<file path="src/rtl/loader_pkg.sv">
`default_nettype none
// ============================================================================
// Module      : loader_pkg
// Description : Shared types and constants for the program loader.
//               The CSUM state exists only when LOADER_CHECKSUM_EN is defined.
// Revision    : 1.0 - initial release
// ============================================================================
package loader_pkg;

    localparam int c_HDR_BYTES      = 2;
    localparam int c_BYTES_PER_WORD = 4;

    typedef enum logic [2:0] {
        S_IDLE = 3'd0,
        S_HDR0 = 3'd1,
        S_HDR1 = 3'd2,
        S_DATA = 3'd3,
`ifdef LOADER_CHECKSUM_EN
        S_CSUM = 3'd4,
`endif
        S_DONE = 3'd5,
        S_ERR  = 3'd6
    } state_t;

    // States in which the loader presents RX_READY to the host.
    function automatic logic f_accepts_bytes(input state_t s);
        logic r;
        r = (s == S_HDR0) || (s == S_HDR1) || (s == S_DATA) || (s == S_ERR);
`ifdef LOADER_CHECKSUM_EN
        r = r || (s == S_CSUM);
`endif
        return r;
    endfunction

endpackage
`default_nettype wire

</file>
<file path="src/rtl/byte_assembler.sv">
`default_nettype none
// ============================================================================
// Module      : byte_assembler
// Description : Packs little-endian bytes into words; flags the word on the
//               cycle its last byte arrives.
// Revision    : 1.0 - initial release
// ============================================================================
module byte_assembler
    import loader_pkg::*;
(
    input  logic                            clk_i,
    input  logic                            rst_i,
    input  logic                            clear_i,
    input  logic                            byte_valid_i,
    input  logic [7:0]                      byte_i,
    output logic                            word_valid_o,
    output logic [8*c_BYTES_PER_WORD-1:0]   word_o
);

    localparam int         c_WORD_W    = 8 * c_BYTES_PER_WORD;
    localparam logic [1:0] c_LAST_BYTE = 2'(c_BYTES_PER_WORD - 1);

    // Holds the earlier bytes of the word; the final byte is taken straight
    // from the input so the word is complete on its arrival cycle.
    logic [c_WORD_W-9:0] shift_q;
    logic [1:0]          cnt_q;

    assign word_valid_o = byte_valid_i && !clear_i && (cnt_q == c_LAST_BYTE);
    assign word_o       = {byte_i, shift_q};

    always_ff @(posedge clk_i or posedge rst_i) begin
        if (rst_i) begin
            shift_q <= '0;
            cnt_q   <= '0;
        end else if (clear_i) begin
            shift_q <= '0;
            cnt_q   <= '0;
        end else if (byte_valid_i) begin
            shift_q <= {byte_i, shift_q[c_WORD_W-9:8]};
            cnt_q   <= cnt_q + 2'd1;
        end
    end

endmodule
`default_nettype wire

</file>
<file path="src/rtl/program_loader.sv">
`default_nettype none
// ============================================================================
// Module      : program_loader
// Description : Loads a length-prefixed byte stream into instruction memory
//               while holding the core. Define LOADER_CHECKSUM_EN to require a
//               trailing XOR checksum byte.
// Revision    : 1.0 - initial release
// ============================================================================
module program_loader
    import loader_pkg::*;
#(
    parameter int ADDR_W = 10
) (
    input  logic              CLK,
    input  logic              RST,
    input  logic              START,
    input  logic [7:0]        RX_DATA,
    input  logic              RX_VALID,
    output logic              RX_READY,
    output logic              IMEM_WE,
    output logic [ADDR_W-1:0] IMEM_ADDR,
    output logic [31:0]       IMEM_WDATA,
    output logic              CORE_HOLD,
    output logic              LOAD_DONE,
    output logic              ERROR
);

    localparam int                 c_CNT_W = ADDR_W + 1;
    localparam logic [31:0]        c_DEPTH = 32'(2 ** ADDR_W);
    localparam logic [c_CNT_W-1:0] c_ONE   = c_CNT_W'(1);
`ifdef LOADER_CHECKSUM_EN
    localparam state_t             c_TAIL  = S_CSUM;
`else
    localparam state_t             c_TAIL  = S_DONE;
`endif

    state_t              state_q, state_d;
    logic [7:0]          hdr_lo_q;
    logic [c_CNT_W-1:0]  n_q;
    logic [c_CNT_W-1:0]  idx_q;
    logic                rx_ready_q;
    logic                imem_we_q;
    logic [ADDR_W-1:0]   imem_addr_q;
    logic [31:0]         imem_wdata_q;
    logic                core_hold_q;
    logic                load_done_q;
    logic                error_q;
`ifdef LOADER_CHECKSUM_EN
    logic [7:0]          csum_q;
`endif

    logic                       w_accept;
    logic                       w_asm_clear;
    logic                       w_asm_valid;
    logic                       w_word_valid;
    logic [31:0]                w_word;
    logic [8*c_HDR_BYTES-1:0]   w_hdr_len;

    assign w_accept    = RX_VALID && rx_ready_q;
    assign w_hdr_len   = {RX_DATA, hdr_lo_q};
    assign w_asm_clear = START || (state_q != S_DATA);
    assign w_asm_valid = w_accept && (state_q == S_DATA);

    byte_assembler u_byte_assembler (
        .clk_i        (CLK),
        .rst_i        (RST),
        .clear_i      (w_asm_clear),
        .byte_valid_i (w_asm_valid),
        .byte_i       (RX_DATA),
        .word_valid_o (w_word_valid),
        .word_o       (w_word)
    );

    always_comb begin
        state_d = state_q;
        if (START) begin
            state_d = S_HDR0;
        end else begin
            case (state_q)
                S_IDLE: state_d = S_IDLE;
                S_HDR0: if (w_accept) state_d = S_HDR1;
                S_HDR1: begin
                    if (w_accept) begin
                        if (w_hdr_len == '0)
                            state_d = c_TAIL;
                        else if (32'(w_hdr_len) > c_DEPTH)
                            state_d = S_ERR;
                        else
                            state_d = S_DATA;
                    end
                end
                S_DATA: begin
`ifdef LOADER_CHECKSUM_EN
                    // Leave on the last byte so the checksum byte can follow
                    // back-to-back; the final write still issues next cycle.
                    if (w_word_valid && (idx_q == n_q - c_ONE))
                        state_d = S_CSUM;
`else
                    // Index reaches N in the cycle the final word is written.
                    if (idx_q == n_q)
                        state_d = S_DONE;
`endif
                end
`ifdef LOADER_CHECKSUM_EN
                S_CSUM: if (w_accept) state_d = (RX_DATA == csum_q) ? S_DONE : S_ERR;
`endif
                S_DONE: state_d = S_IDLE;
                S_ERR:  state_d = S_ERR;
                default: state_d = S_IDLE;
            endcase
        end
    end

    always_ff @(posedge CLK or posedge RST) begin
        if (RST) begin
            state_q      <= S_IDLE;
            hdr_lo_q     <= '0;
            n_q          <= '0;
            idx_q        <= '0;
            rx_ready_q   <= 1'b0;
            imem_we_q    <= 1'b0;
            imem_addr_q  <= '0;
            imem_wdata_q <= '0;
            core_hold_q  <= 1'b0;
            load_done_q  <= 1'b0;
            error_q      <= 1'b0;
`ifdef LOADER_CHECKSUM_EN
            csum_q       <= '0;
`endif
        end else begin
            state_q     <= state_d;
            rx_ready_q  <= f_accepts_bytes(state_d);
            core_hold_q <= (state_d != S_IDLE) && (state_d != S_DONE);
            load_done_q <= (state_d == S_DONE);
            error_q     <= (state_d == S_ERR);
            imem_we_q   <= w_word_valid;
            if (w_word_valid) begin
                imem_addr_q  <= idx_q[ADDR_W-1:0];
                imem_wdata_q <= w_word;
            end
            if (START) begin
                idx_q <= '0;
                n_q   <= '0;
`ifdef LOADER_CHECKSUM_EN
                csum_q <= '0;
`endif
            end else begin
                if (w_word_valid)
                    idx_q <= idx_q + c_ONE;
                if (w_accept && (state_q == S_HDR0))
                    hdr_lo_q <= RX_DATA;
                if (w_accept && (state_q == S_HDR1))
                    n_q <= c_CNT_W'(w_hdr_len);
`ifdef LOADER_CHECKSUM_EN
                if (w_accept && ((state_q == S_HDR0) || (state_q == S_HDR1) || (state_q == S_DATA)))
                    csum_q <= csum_q ^ RX_DATA;
`endif
            end
        end
    end

    assign RX_READY   = rx_ready_q;
    assign IMEM_WE    = imem_we_q;
    assign IMEM_ADDR  = imem_addr_q;
    assign IMEM_WDATA = imem_wdata_q;
    assign CORE_HOLD  = core_hold_q;
    assign LOAD_DONE  = load_done_q;
    assign ERROR      = error_q;

endmodule
`default_nettype wire

</file>
<file path="config.mk">
export PLATFORM = ihp-sg13g2
export DESIGN_NAME = program_loader
export DESIGN_NICKNAME = d
export VERILOG_FILES = /design/src/rtl/loader_pkg.sv /design/src/rtl/byte_assembler.sv /design/src/rtl/program_loader.sv
export SDC_FILE = /design/constraint.sdc
export NUM_CORES = 1
export LEC_CHECK = 0
export BUFFER_PORTS_ARGS = -buffer_cell sg13g2_buf_2
export CAP_MARGIN = 20
export CORE_UTILIZATION = 57
export DETAILED_ROUTE_END_ITERATION = 16
export GPL_ROUTABILITY_DRIVEN = 0
export GPL_TIMING_DRIVEN = 0
export PLACE_DENSITY = 0.82
export SETUP_SLACK_MARGIN = 0.15
export SYNTH_ARGS = -nofsm -noshare
export SYNTH_HDL_FRONTEND = slang
export SYNTH_SLANG_ARGS = --single-unit
</file>
<file path="constraint.sdc">
create_clock -name CLK -period 2.75 [get_ports CLK]
set_input_delay 0.55 -clock CLK [delete_from_list [all_inputs] [get_ports CLK]]
set_output_delay 0.55 -clock CLK [all_outputs]
set_load 0.02 [all_outputs]
</file>
== Yosys cells after proc, flatten, opt, wreduce, memory -nomap -nowiden ==
Index checks and enable logic that the tools add are counted.
Widths: inputs -> output; s select.

* Memories: 0
* Register bits: 106
* RAM bits: 0
* Bits in latches: 0
* Output and inout bits: 47
* Bits in read-only memories: 0

* Eq/ne operators: 13
* $lt $le $gt $ge: 1
* $add $sub $neg: 2
* Shift operators: 0
* Multipliers: 0
* Muxes and demuxes: 15
* Div/mod/pow operators: 0
* Bitwise operators: 1
* Reduce and logical (&&, ||, !) cells: 18

{| class="wikitable"
|+ Operators with widths
! operator !! count
|-
| $mux 24 || 2
|-
| $mux 11 || 4
|-
| $mux 3 || 6
|-
| $gt 16x11->1 const B || 1
|-
| $logic_not 16->1 || 1
|-
| $eq 3x2->1 const B || 4
|-
| $pmux 3 s4 || 1
|-
| $add 11x1->11 const B || 1
|-
| $eq 11x11->1 || 1
|-
| $eq 3x3->1 const B || 3
|-
| $logic_and 1x1->1 || 7
|-
| $eq 3x1->1 const B || 2
|-
| $reduce_bool 2->1 || 3
|-
| $logic_or 1x1->1 || 4
|-
| $mux 2 || 2
|-
| $ne 3x2->1 const B || 1
|-
| $ne 3x3->1 const B || 1
|-
| $reduce_bool 3->1 || 1
|-
| $add 2x1->2 const B || 1
|-
| $eq 2x2->1 const B || 1
|-
| $reduce_and 2->1 || 1
|-
| $logic_not 1->1 || 1
|-
| $not 1->1 || 1
|}

== Depth between registers and ports, before layout ==
Gate-level depths: netlist of run 1.

* Depth in word-level cells: 10
* Depth in mapped cells: 6
* Mapped depth without buffers: 5

== Cells and area by module ==
Synthesis of run 1 repeated with hierarchy kept, for this count alone.

* Cells, all modules: 391
* Area, all modules: 8275.4 µm²

{| class="wikitable"
|+ Modules (own cells, without submodules)
! module !! times used !! sequential area each (µm²) !! cells an instance !! area each (µm²)
|-
| program_loader || 1 || 3870.1 || 268 || 6098.1
|-
| byte_assembler || 1 || 1273.7 || 123 || 2177.3
|}

== Worst setup path after synthesis of run 1 ==
OpenSTA, ideal clock, no wires.

* Kind: input to register
* From: input port RX_DATA[0]
* To: register state_q[2]
* Cell stages on the path: 5
* Path buffers: 0
* Setup slack: 1.288 ns
* Library setup time: 0.124 ns
* Arrival: 1.338 ns
* Data required time: 2.626 ns
* Cells stage by stage: or4_1 -> nor4_2 -> mux2_2 -> a221oi_1 -> nor2_1

* Longest elaborated chain between the ends: 6

{| class="wikitable"
|+ RTL lines
! what !! RTL line !! text
|-
| start: declaration || program_loader.sv:17 || <nowiki>input logic [7:0] RX_DATA,</nowiki>
|-
| $gt 16x11->1 || program_loader.sv:86 || <nowiki>else if (32'(w_hdr_len) > c_DEPTH)</nowiki>
|-
| $mux 3 || program_loader.sv:86 ||
|-
| $mux 3 (*) || program_loader.sv:84 || <nowiki>if (w_hdr_len == '0)</nowiki>
|-
| $mux 3 (*) || program_loader.sv:83 || <nowiki>if (w_accept) begin</nowiki>
|-
| $pmux 3 s4 (*) || program_loader.sv:79 || <nowiki>case (state_q)</nowiki>
|-
| $mux 3 (*) || program_loader.sv:76 || <nowiki>if (START) begin</nowiki>
|-
| via state_d[2] || program_loader.sv:37 || <nowiki>state_t state_q, state_d;</nowiki>
|-
| end signal: assignment || program_loader.sv:131 || <nowiki>state_q <= state_d;</nowiki>
|-
| end: declaration || program_loader.sv:37 ||
|}

The timed path passes the listed nets; every way through them passes the cells marked *.
A chain may end at the register's enable or synchronous reset.

== Worst setup path after layout of run 1 ==
* From: input port RX_VALID
* To: register imem_addr_q[2] (netlist: IMEM_ADDR[2])

* Longest elaborated chain between the ends: 4

{| class="wikitable"
|+ RTL lines
! what !! RTL line !! text
|-
| start: declaration || program_loader.sv:18 || <nowiki>input logic RX_VALID,</nowiki>
|-
| $logic_and 1x1->1 || program_loader.sv:59 || <nowiki>assign w_accept = RX_VALID && rx_ready_q;</nowiki>
|-
| $logic_and 1x1->1 || program_loader.sv:62 || <nowiki>assign w_asm_valid = w_accept && (state_q == S_DATA);</nowiki>
|-
| $logic_and 1x1->1 (2 in a row) || byte_assembler.sv:28 || <nowiki>assign word_valid_o = byte_valid_i && !clear_i && (cnt_q == c_LAST_BYTE);</nowiki>
|-
| end signal: assignment || program_loader.sv:138 || <nowiki>imem_addr_q <= idx_q[ADDR_W-1:0];</nowiki>
|-
| end: declaration || program_loader.sv:43 || <nowiki>logic [ADDR_W-1:0] imem_addr_q;</nowiki>
|}

Every way passes these cells.

==> impl_results.md, run 1 <==
* YS warnings at 1
* Period utilization at ~66%
* GR Layer Usage Metal4 at 0.0190%
* First-pass GRT wire length at 22.2 mm
* CTS tree: done
* First-pass iteration count of the detailed router at 4
* Placement Setup Slack at 0.613 ns
* Number of port buffers at 58
* Placement Rows at 31
* Hold buffers post-CTS at 0
* Actual slew at the worst max-slew pin at 0.302 ns
* Crit Path Max Fanout at 8
* Status: finished with violations
* WHS at 0.297 ns
* Max-fanout violation count at 1
* Sw frac at 15.3%
* Hold path depth at 2
* Post-synthesis sequential area ratio at 62.4%
* Final nets at 514
* Clock Power Share at 25.8%
* Post_cts resized at 0
* Cell taking the most area after synthesis: dfrbpq_1
* Antenna diodes at 0
* Clock skew at 0.00670 ns
* Avg Inst Size Synth at 21.2 um^2
* Die height at roughly 160 um
* Die area at 0.0241 mm^2
* Critical path startpoint category: primary input
* Minimum clock period at around 1.8 ns
* Setup WS post-layout at 0.936 ns
* VDD IR max at 0.00894 V
* CTS H-tree lvls at 4
* HP Class: reg2reg
* Initial antenna violation count at 0
* Clock Sinks at 105
* Lkg Pwr at roughly 340 nW
* Count leader, synth: dfrbpq_1
* Total core area at 0.0140 mm^2
* Syn_nets at 401
* Ys flop type: dfrbpq_1
* DPL Wire Length at approximately 11 mm
* Via density per instance at 6.21
* Clk buf depth at 2
* Fin. max-slew vios at 0
* TNS Setup at 0 ns
* Failing checks: fanout limit
* Post-CTS setup repair buffer count at 0
* Largest net degree at the start of global routing at 17
* Commonest cells in the netlist: dfrbpq_1, nand2_1, mux2_1
* Final Hold Viols at 0
* Synth Register Bits at 105
* First DRT Iteration DRCs at 179
* Synth-to-layout area growth at 14.8%
* FMAX at ~550 MHz
* Cell-internal power at 2.64 mW
* CTS buffer count at 17
* GR Util All Layers at 8.17%
* Grt Metal3 use at 13.3%
* Count of final setup violators at 0
* Final antenna-violating net count at 0
* Aggregate global routing overflow at 0
* Critical Path RT at 2.97 ns
* Psw at 0.478 mW
* Ports at 59
* Routed len/inst at ~28 um
* Die Wd at 155 um
* Critical path class: in2reg
* Synth Cell Area at 0.00824 mm^2
* Initial Util at 58.8%
* Reg2reg start: CORE_HOLD
* Vias in the first global route at 3341
* # DRC at 0
* Vias at 3148
* R2R cell count at 7
* Setup crit end kind: register
* Utilization after layout at between 60% and 70%
* Netlist cell types at 31
* Worst EP arrival at 2.03 ns
* Layer carrying the most global-route usage: Metal2
* CTS clock-pin slew for the worst setup and hold paths at 0.04 ns
* Slew HR at 87.9%
* Comb power frac at ~4.9%
* Final wirelength at 14.0 mm
* Seq pwr share at 69.4%
* RSZ-0062 raised after global routing: no
* Clock root cell: buf_4
* Pwr Total at roughly 3.1 mW
* PD cells at between 300 and 400 mW/mm^2
* Insertion delay to the later sink of the worst-skew pair at roughly 0.34 ns
* Top cells by area, synth: dfrbpq_1, mux2_1, nand2_1
* Cells after Synth at approximately 390
* Ratio of cells with drive above 1 in the final layout at between 15 and 20%
* Max-cap violations at 0
* # Taps at 0
* Hold Startpoint: IMEM_ADDR[0]
* Metal2 usage at around 20%
* Synth top area share at between 60% and 70%
* Crit path launch: RX_VALID
## metal layers
layer   up-vias  wire, um  share of wire, %
Metal1     1628         -                 -
Metal2     1464      7280                52
Metal3       56      6370                46
Metal4        0       328               2.3
Metal5        -         0                 0
## final timing paths
path / slack, ns / to
worst max-delay path: 0.94 / IMEM_ADDR[2]
worst min-delay path: 0.30 / IMEM_ADDR[0]
worst max register to register: 0.96 / IMEM_ADDR[2]
worst min register to register: 0.30 / IMEM_ADDR[0]
max in group asynchronous: 1.59 / u_byte_assembler.cnt_q[0]
min in group asynchronous: 0.63 / u_byte_assembler.shift_q[1]
## power groups by stage
| stage | combinational, mW | clock [mW] | sequential [mW] |
|---|---|---|---|
| 4_1_cts | 0.152 | 0.817 | 2.17 |
| 2_1_floorplan | 0.0984 | 0 | 2.19 |
| 5_1_grt | 0.168 | 0.868 | 2.17 |
| 3_3_place_gp | 0.133 | 0 | 2.20 |
| 6_report | 0.152 | 0.804 | 2.17 |
| 3_5_place_dp | 0.151 | 0 | 2.19 |
## registers in the layout, summed over array words and instances (netlist names)
name / count
CORE_HOLD: 1
ERROR: 1
IMEM_ADDR: 10
IMEM_WDATA: 32
IMEM_WE: 1
LOAD_DONE: 1
hdr_lo_q: 8
idx_q: 11
n_q: 11
state_q: 3
u_byte_assembler.cnt_q: 2
u_byte_assembler.shift_q: 24
## cell usage in the layout, fill, tap and decap left out, drive strengths merged, types with 5 or more instances in the layout
cell type	instances
inv	16
nand2	76
nor2	21
a21oi	38
nor3	8
nand3	5
xnor2	9
dfrbpq	105
nor4	6
mux2	50
buf	132
xor2	14
## logic make-up (layout without fill, tap and decap cells)
logic type / Yosys count / count (layout) / share of synthesized area (%)
buffers and inverters: 30 / 148 / 3.37
AOI/OAI and AO/OA: 45 / 45 / 5.26
xor gates and xnor gates: 23 / 23 / 4.05
and+or+nand+nor: 136 / 136 / 13.9
DFF: 105 / 105 / 62.4
muxes: 50 / 50 / 11.0
## critical path, stage by stage
cell     delay (ns)
buf_2          0.07
nand4_1        0.17
nor3_1         0.19
buf_4          0.16
buf_1          0.27
buf_8          0.16
buf_1          0.24
mux2_1         0.22
## cell type report
type / instances / area, um^2
buffer: 21 / 229
clock buffer: 17 / 392
clock inverter: 7 / 38.1
fill: 622 / 4550
inverter: 9 / 49.0
multi-input combinational: 254 / 2820
sequential: 105 / 5140
timing repair buffer: 94 / 787
## metrics by stage
stage                     area [um^2]  cells
after floorplan                  8240    389
after global routing             9460    507
final                            9460    507
after CTS                        9460    507
after global placement           8770    447
after detailed placement         9030    483
No activity file was read; power rests on OpenSTA's default activity.
==> inputs of run 2 (changes only) <==
- CORE_UTILIZATION: 57 -> 51
- PLACE_DENSITY: 0.82 -> 0.77
- clock period: 2.75 -> 1.6 ns (I/O delays scaled with it)
==> impl_results.md, run 2 (synthesis results as in run 1) <==
* Seq pwr share at 69.2% (-0.2 points)
* First-pass GRT wire length at 22.2 mm (-0.13%)
* Most common cell after layout, fill and taps aside: dfrbpq_1
* Clock Power Share at 25.9% (about the same)
* CTS H-tree lvls at 4 (unchanged)
* CTS tree: done
* Ratio of cells with drive above 1 in the final layout at 19.0% (+1.8 points)
* Filler cells at 776 (+25%)
* # Taps at 0 (unchanged)
* Die Wd at 162 um (+4.4%)
* Die height at 162 um (+4.4%)
* Reg2reg start: u_byte_assembler.cnt_q[1]
* Pwr Total at 5.38 mW (+72%)
* PD cells at 560 mW/mm^2 (+70%)
* Hold Startpoint: RX_DATA[4]
* Placement Rows at 33 (+6.5%)
* Vias in the first global route at 3308 (-0.99%)
* Failing checks: fanout limit
* Critical path class: reg2reg
* Crit Path Max Fanout at 7 (-1)
* CP max stage delay at 0.20 ns (-0.07 ns)
* Sw frac at 15.4% (+0.12 points)
* Psw at 0.829 mW (+74%)
* Max-cap violations at 0 (unchanged)
* Worst EP arrival at 1.59 ns (-0.44 ns)
* R2R cell count at 11 (+4)
* R2R setup slack at 0.23 ns (-0.73 ns)
* Period utilization at roughly 86%
* Max-fanout violation count at 1 (unchanged)
* DPL Wire Length at 10.5 mm (-1.8%)
* Clock Sinks at 105 (unchanged)
* WHS at 0.180 ns (-0.117 ns)
* Max reg flops at 32 (unchanged)
* GR Util All Layers at 7.48% (-0.69 points)
* Worst path cell trace: nand4_1 > buf_1 > buf_1 > buf_1 > buf_1 > or4_1 > buf_8 > buf_1 > buf_1 > xnor2_1 > nor2_1
* Critical Path RT at 1.82 ns (-1.15 ns)
* Lkg Pwr at 447 nW (+30%)
* Utilization after layout at 60.7% (-6.8 points)
* Antenna diodes at 0 (unchanged)
* First-pass iteration count of the detailed router at 4 (unchanged)
* Reg-to-reg endpoint: idx_q[3]
* Most used cell, CP: buf_1
* Clk buf depth at 2 (unchanged)
* RSZ-0062 raised after global routing: yes
* Slowest cell on crit path: dfrbpq_2
* Worst hold endpoint: u_byte_assembler.shift_q[20]
* Cell-internal power at 4.55 mW (+72%)
* CTS buffer count at 17 (unchanged)
* Total core area at 0.0158 mm^2 (+13%)
* Slew HR at 90.6% (+2.6 points)
* Critical path startpoint category: register
* Initial antenna violation count at 0 (unchanged)
* # DRC at 0 (unchanged)
* FMAX at approximately 730 MHz
* Final antenna-violating net count at 0 (unchanged)
* Final wirelength at 13.9 mm (-0.83%)
* Count of final setup violators at 0 (unchanged)
* HP Class: in2reg
* Clock root cell: buf_4
* Largest net degree at the start of global routing at 17 (unchanged)
* Hold path depth at 3 (+1)
* Aggregate global routing overflow at 0 (unchanged)
* Clock skew at 0.00387 ns (-0.00283 ns)
* Insertion delay to the later sink of the worst-skew pair at 0.34 ns (about the same)
* Fin. max-slew vios at 0 (unchanged)
* Synth-to-layout area growth at 16.5%
* Vias at 3174 (+0.83%)
* Sequential Area at 0.00515 mm^2 (+0.11%)
* Final nets at 524 (+1.9%)
* Routed len/inst at 26.8 um (-2.7%)
* Die area at 0.0263 mm^2 (+9.1%)
* Comb power frac at 4.9% (about the same)
* Status: finished with violations
* Minimum clock period at 1.37 ns
* Actual slew at the worst max-slew pin at 0.236 ns (-0.0658 ns)
* Number of port buffers at 58 (unchanged)
* Via density per instance at 6.14 (-1.1%)
* Ports at 59 (unchanged)
* VDD IR max at 0.00962 V (+7.7%)
* First DRT Iteration DRCs at 132 (-26%)
* Area of the multi-input gates at 0.00283 mm^2 (+0.39%)
* Most frequent cells in the layout: dfrbpq_1, nand2_1, buf_2
* Initial Util at 52.1% (-6.7 points)
* Final Hold Viols at 0 (unchanged)
* Setup crit end kind: register
* CTS clock-pin slew for the worst setup and hold paths at 0.04 ns (about the same)
==> run 2: cell types whose count changed in the layout (fill, tap and decap cells not counted), sizes merged <==
cell	change
buf	+10
==> run 2: per-layer routing <==
| metal | up-vias | wire length, um | share of wire, % | track usage (%) |
|---|---|---|---|---|
| Metal3 | 58 | 6130 | 44 | 11.9 |
| Metal2 | 1460 | 7320 | 53 | 18.7 |
| Metal5 | - | 0 | 0 | 0 |
| Metal4 | 0 | 412 | 3.0 | 0.104 |
| Metal1 | 1656 | - | - | - |
==> run 2: power groups by stage <==
stage | logic (mW) | registers (mW) | clock network (mW)
floorplan | 0.169 | 3.75 | 0
global placement | 0.230 | 3.76 | 0
detailed placement | 0.257 | 3.76 | 0
CTS | 0.260 | 3.72 | 1.42
global route | 0.293 | 3.73 | 1.51
finish | 0.264 | 3.72 | 1.39
==> run 2: stage by stage <==
step	std cells	setup slack, ns	TNS, ns	instance area, um^2
2_1_floorplan	389	0.153	0	8240
3_3_place_gp	447	-0.224	-21.08	8770
3_5_place_dp	482	-0.348	-8.85	9020
4_1_cts	510	0.149	0	9500
5_1_grt	517	0.123	0	9600
6_report	517	0.230	0	9600
==> run 2: critical path, delay by kind of cell, from the launching register on <==
kind / cells / cell delay (ns)
xor gates and xnor gates: 1 / 0.09
buffers and inverters: 7 / 0.56
DFF: 1 / 0.20
and+or+nand+nor: 3 / 0.40
==> run 2: area by class of cell <==
type	instances	share of cell area (%)
clock buffers	17	4.08
multi-input cells	254	29.5
plain buffers	21	2.53
inverters	9	0.529
repair buffers	104	9.32
flip-flops and latches	105	53.7
clock inverters	7	0.397
==> run 2: how the worst max path moves through the flow <==
stage,startpoint,end,cells after the start
floorplan,RST,CORE_HOLD,1
global placement,RST,IMEM_WDATA[19],2
detailed placement,RX_VALID,IMEM_WDATA[27],8
CTS,CORE_HOLD,idx_q[10],10
global route,u_byte_assembler.cnt_q[1],idx_q[10],10
finish,u_byte_assembler.cnt_q[1],idx_q[3],11
==> run 2: what timing repair did <==
| item | 4_1_cts | 5_1_grt |
|---|---|---|
| endpoints found under the setup margin | 39 | 31 |
| pin swaps | 1 | 5 |
| setup buffers | 4 | 7 |
| resized for setup | 7 | 9 |
| hold buffers | 0 | 0 |
==> inputs of run 3 (changes only) <==
--- a/config.mk
+++ b/config.mk
@@ -14,2 +14,3 @@
 export PLACE_DENSITY = 0.77
+export RECOVER_POWER = 50
 export SETUP_SLACK_MARGIN = 0.15
--- a/constraint.sdc
+++ b/constraint.sdc
@@ -3,2 +3,2 @@
 set_output_delay 0.32 -clock CLK [all_outputs]
-set_load 0.02 [all_outputs]
+set_load 0.05 [all_outputs]
==> impl_results.md, run 3 (synthesis results as in run 1) <==
* Placement Rows at 33 (unchanged)
* Most frequent cells in the layout: dfrbpq_1, nand2_1, buf_1
* Die area at 0.0263 mm^2 (unchanged)
* CTS clock-pin slew for the worst setup and hold paths at 0.04 ns (about the same)
* Count of final setup violators at 0 (unchanged)
* Critical Path RT at 1.83 ns (about the same)
* GR Util All Layers at 7.48% (unchanged)
* Clock root cell: buf_4
* Vias in the first global route at 3308 (unchanged)
* CTS H-tree lvls at 4 (unchanged)
* Die Wd at 162 um (unchanged)
* Final antenna-violating net count at 0 (unchanged)
* Hold buffers post-CTS at 0 (unchanged)
* First-pass iteration count of the detailed router at 4 (unchanged)
* Clk buf depth at 2 (unchanged)
* Period utilization at 91.0% (+5.4 points)
* Crit Path Max Fanout at 8 (+1)
* Minimum clock period at 1.46 ns (+0.0860 ns)
* Max reg flops at 32 (unchanged)
* Routed len/inst at 26.9 um (+0.27%)
* # Taps at 0 (unchanged)
* Most common cell after layout, fill and taps aside: dfrbpq_1
* Largest net degree at the start of global routing at 17 (unchanged)
* Die height at 162 um (unchanged)
* Total core area at 0.0158 mm^2 (unchanged)
* Failing checks: fanout limit
* Critical path startpoint category: register
* VDD IR max at 0.00963 V (+0.14%)
* WHS at 0.173 ns (-0.00694 ns)
* Final Hold Viols at 0 (unchanged)
* Synth-to-layout area growth at 16.0%
* CTS buffer count at 17 (unchanged)
* First-pass GRT wire length at 22.2 mm (unchanged)
* Insertion delay to the later sink of the worst-skew pair at 0.35 ns (about the same)
* Final nets at 524 (unchanged)
* Clock skew at 0.00568 ns (+0.00181 ns)
* Fin. max-slew vios at 0 (unchanged)
* Setup crit end kind: register
* Crit path launch: u_byte_assembler.cnt_q[1]
* Ports at 59 (unchanged)
* Ratio of cells with drive above 1 in the final layout at 15.7% (-3.3 points)
* Lkg Pwr at 447 nW (about the same)
* Number of port buffers at 58 (unchanged)
* Critical path class: reg2reg
* Reg2reg start: u_byte_assembler.cnt_q[1]
* Hold Startpoint: RX_DATA[6]
* HP Class: in2reg
* Status: finished with violations
* Max-fanout violation count at 1 (unchanged)
* Actual slew at the worst max-slew pin at 0.237 ns (+0.000599 ns)
* R2R setup slack at 0.14 ns (-0.09 ns)
* Placement Setup Slack at -0.348 ns (unchanged)
* Final wirelength at 13.9 mm (+0.27%)
* Vias at 3160 (-0.44%)
* Setup WS post-layout at 0.144 ns (-0.0860 ns)
* Max-cap violations at 0 (unchanged)
* Slew HR at 90.5% (about the same)
* Initial antenna violation count at 0 (unchanged)
* First DRT Iteration DRCs at 131 (-0.76%)
* Antenna diodes at 0 (unchanged)
* Clock Sinks at 105 (unchanged)
* FMAX at 687 MHz (-5.9%)
* RSZ-0062 raised after global routing: yes
* Via density per instance at 6.11 (-0.44%)
* CTS tree: done
* Initial Util at 52.1% (unchanged)
* # DRC at 0 (unchanged)
* Worst EP arrival at 1.68 ns (+0.09 ns)
* PD cells at 565 mW/mm^2 (+0.73%)
* DPL Wire Length at 10.5 mm (unchanged)
* Aggregate global routing overflow at 0 (unchanged)
[run 3: changes by cell type in the layout (fill, tap and decap cells not counted)]
cell / before / now
inv_1: 15 / 16
buf_4: 4 / 3
buf_2: 61 / 47
nor3_1: 7 / 8
buf_1: 55 / 70
nor3_2: 1 / 0
inv_2: 1 / 0
[run 3: through the flow]
step / TNS (ns) / instances / total power [mW] / cell area (um^2) / utilization (%)
6_report: 0 / 517 / 5.39 / 9550 / 60.4
3_5_place_dp: -8.85 / 482 / 4.03 / 9020 / 57.1
2_1_floorplan: 0 / 389 / 3.93 / 8240 / -
5_1_grt: 0 / 517 / 5.53 / 9550 / 60.4
3_3_place_gp: -21.08 / 447 / 4.00 / 8770 / 55.5
4_1_cts: 0 / 510 / 5.41 / 9500 / 60.1
[run 3: layer usage]
metal	wire (um)	vias to the layer above	track usage (%)
Metal5	0	-	0
Metal4	270	0	0.104
Metal3	6170	52	11.9
Metal2	7460	1453	18.7
Metal1	-	1655	-
[run 3: what timing repair did]
action	CTS	global route
pin swaps	1	5
resized for setup	7	9
hold endpoints to repair	0	0
setup buffers	4	7
endpoints found under the setup margin	39	31
[run 3: power breakdown]
| part | switching [mW] | internal [mW] |
|---|---|---|
| Sequential | 0.0500 | 3.67 |
| Combinational | 0.163 | 0.110 |
| Clock | 0.632 | 0.769 |
| Total | 0.845 | 4.55 |
[run 3: layout make-up]
type | count | area (um^2)
inverters | 9 | 49.0
fillers | 786 | 6250
repair buffers | 104 | 869
clock inverters | 7 | 38.1
multi-input cells | 254 | 2820
clock buffers | 17 | 392
flip-flops and latches | 105 | 5150
plain buffers | 21 | 236
[run 3: worst max-delay path: stages (launching register included)]
cell and delay, ns:
dfrbpq_2 0.20, nand4_1 0.16, buf_1 0.11, nor3_1 0.14
buf_1 0.19, buf_8 0.14, buf_8 0.08, buf_2 0.14
mux2_1 0.19
[run 3: worst paths after layout]
check                                          endpoint  depth (start not counted)
max                                      IMEM_WDATA[15]                          8
min                        u_byte_assembler.shift_q[22]                          3
min reg2reg                                IMEM_ADDR[0]                          2
min in group asynchronous  u_byte_assembler.shift_q[23]                          3
max in group asynchronous                        n_q[1]                          5
max reg2reg                              IMEM_WDATA[15]                          8
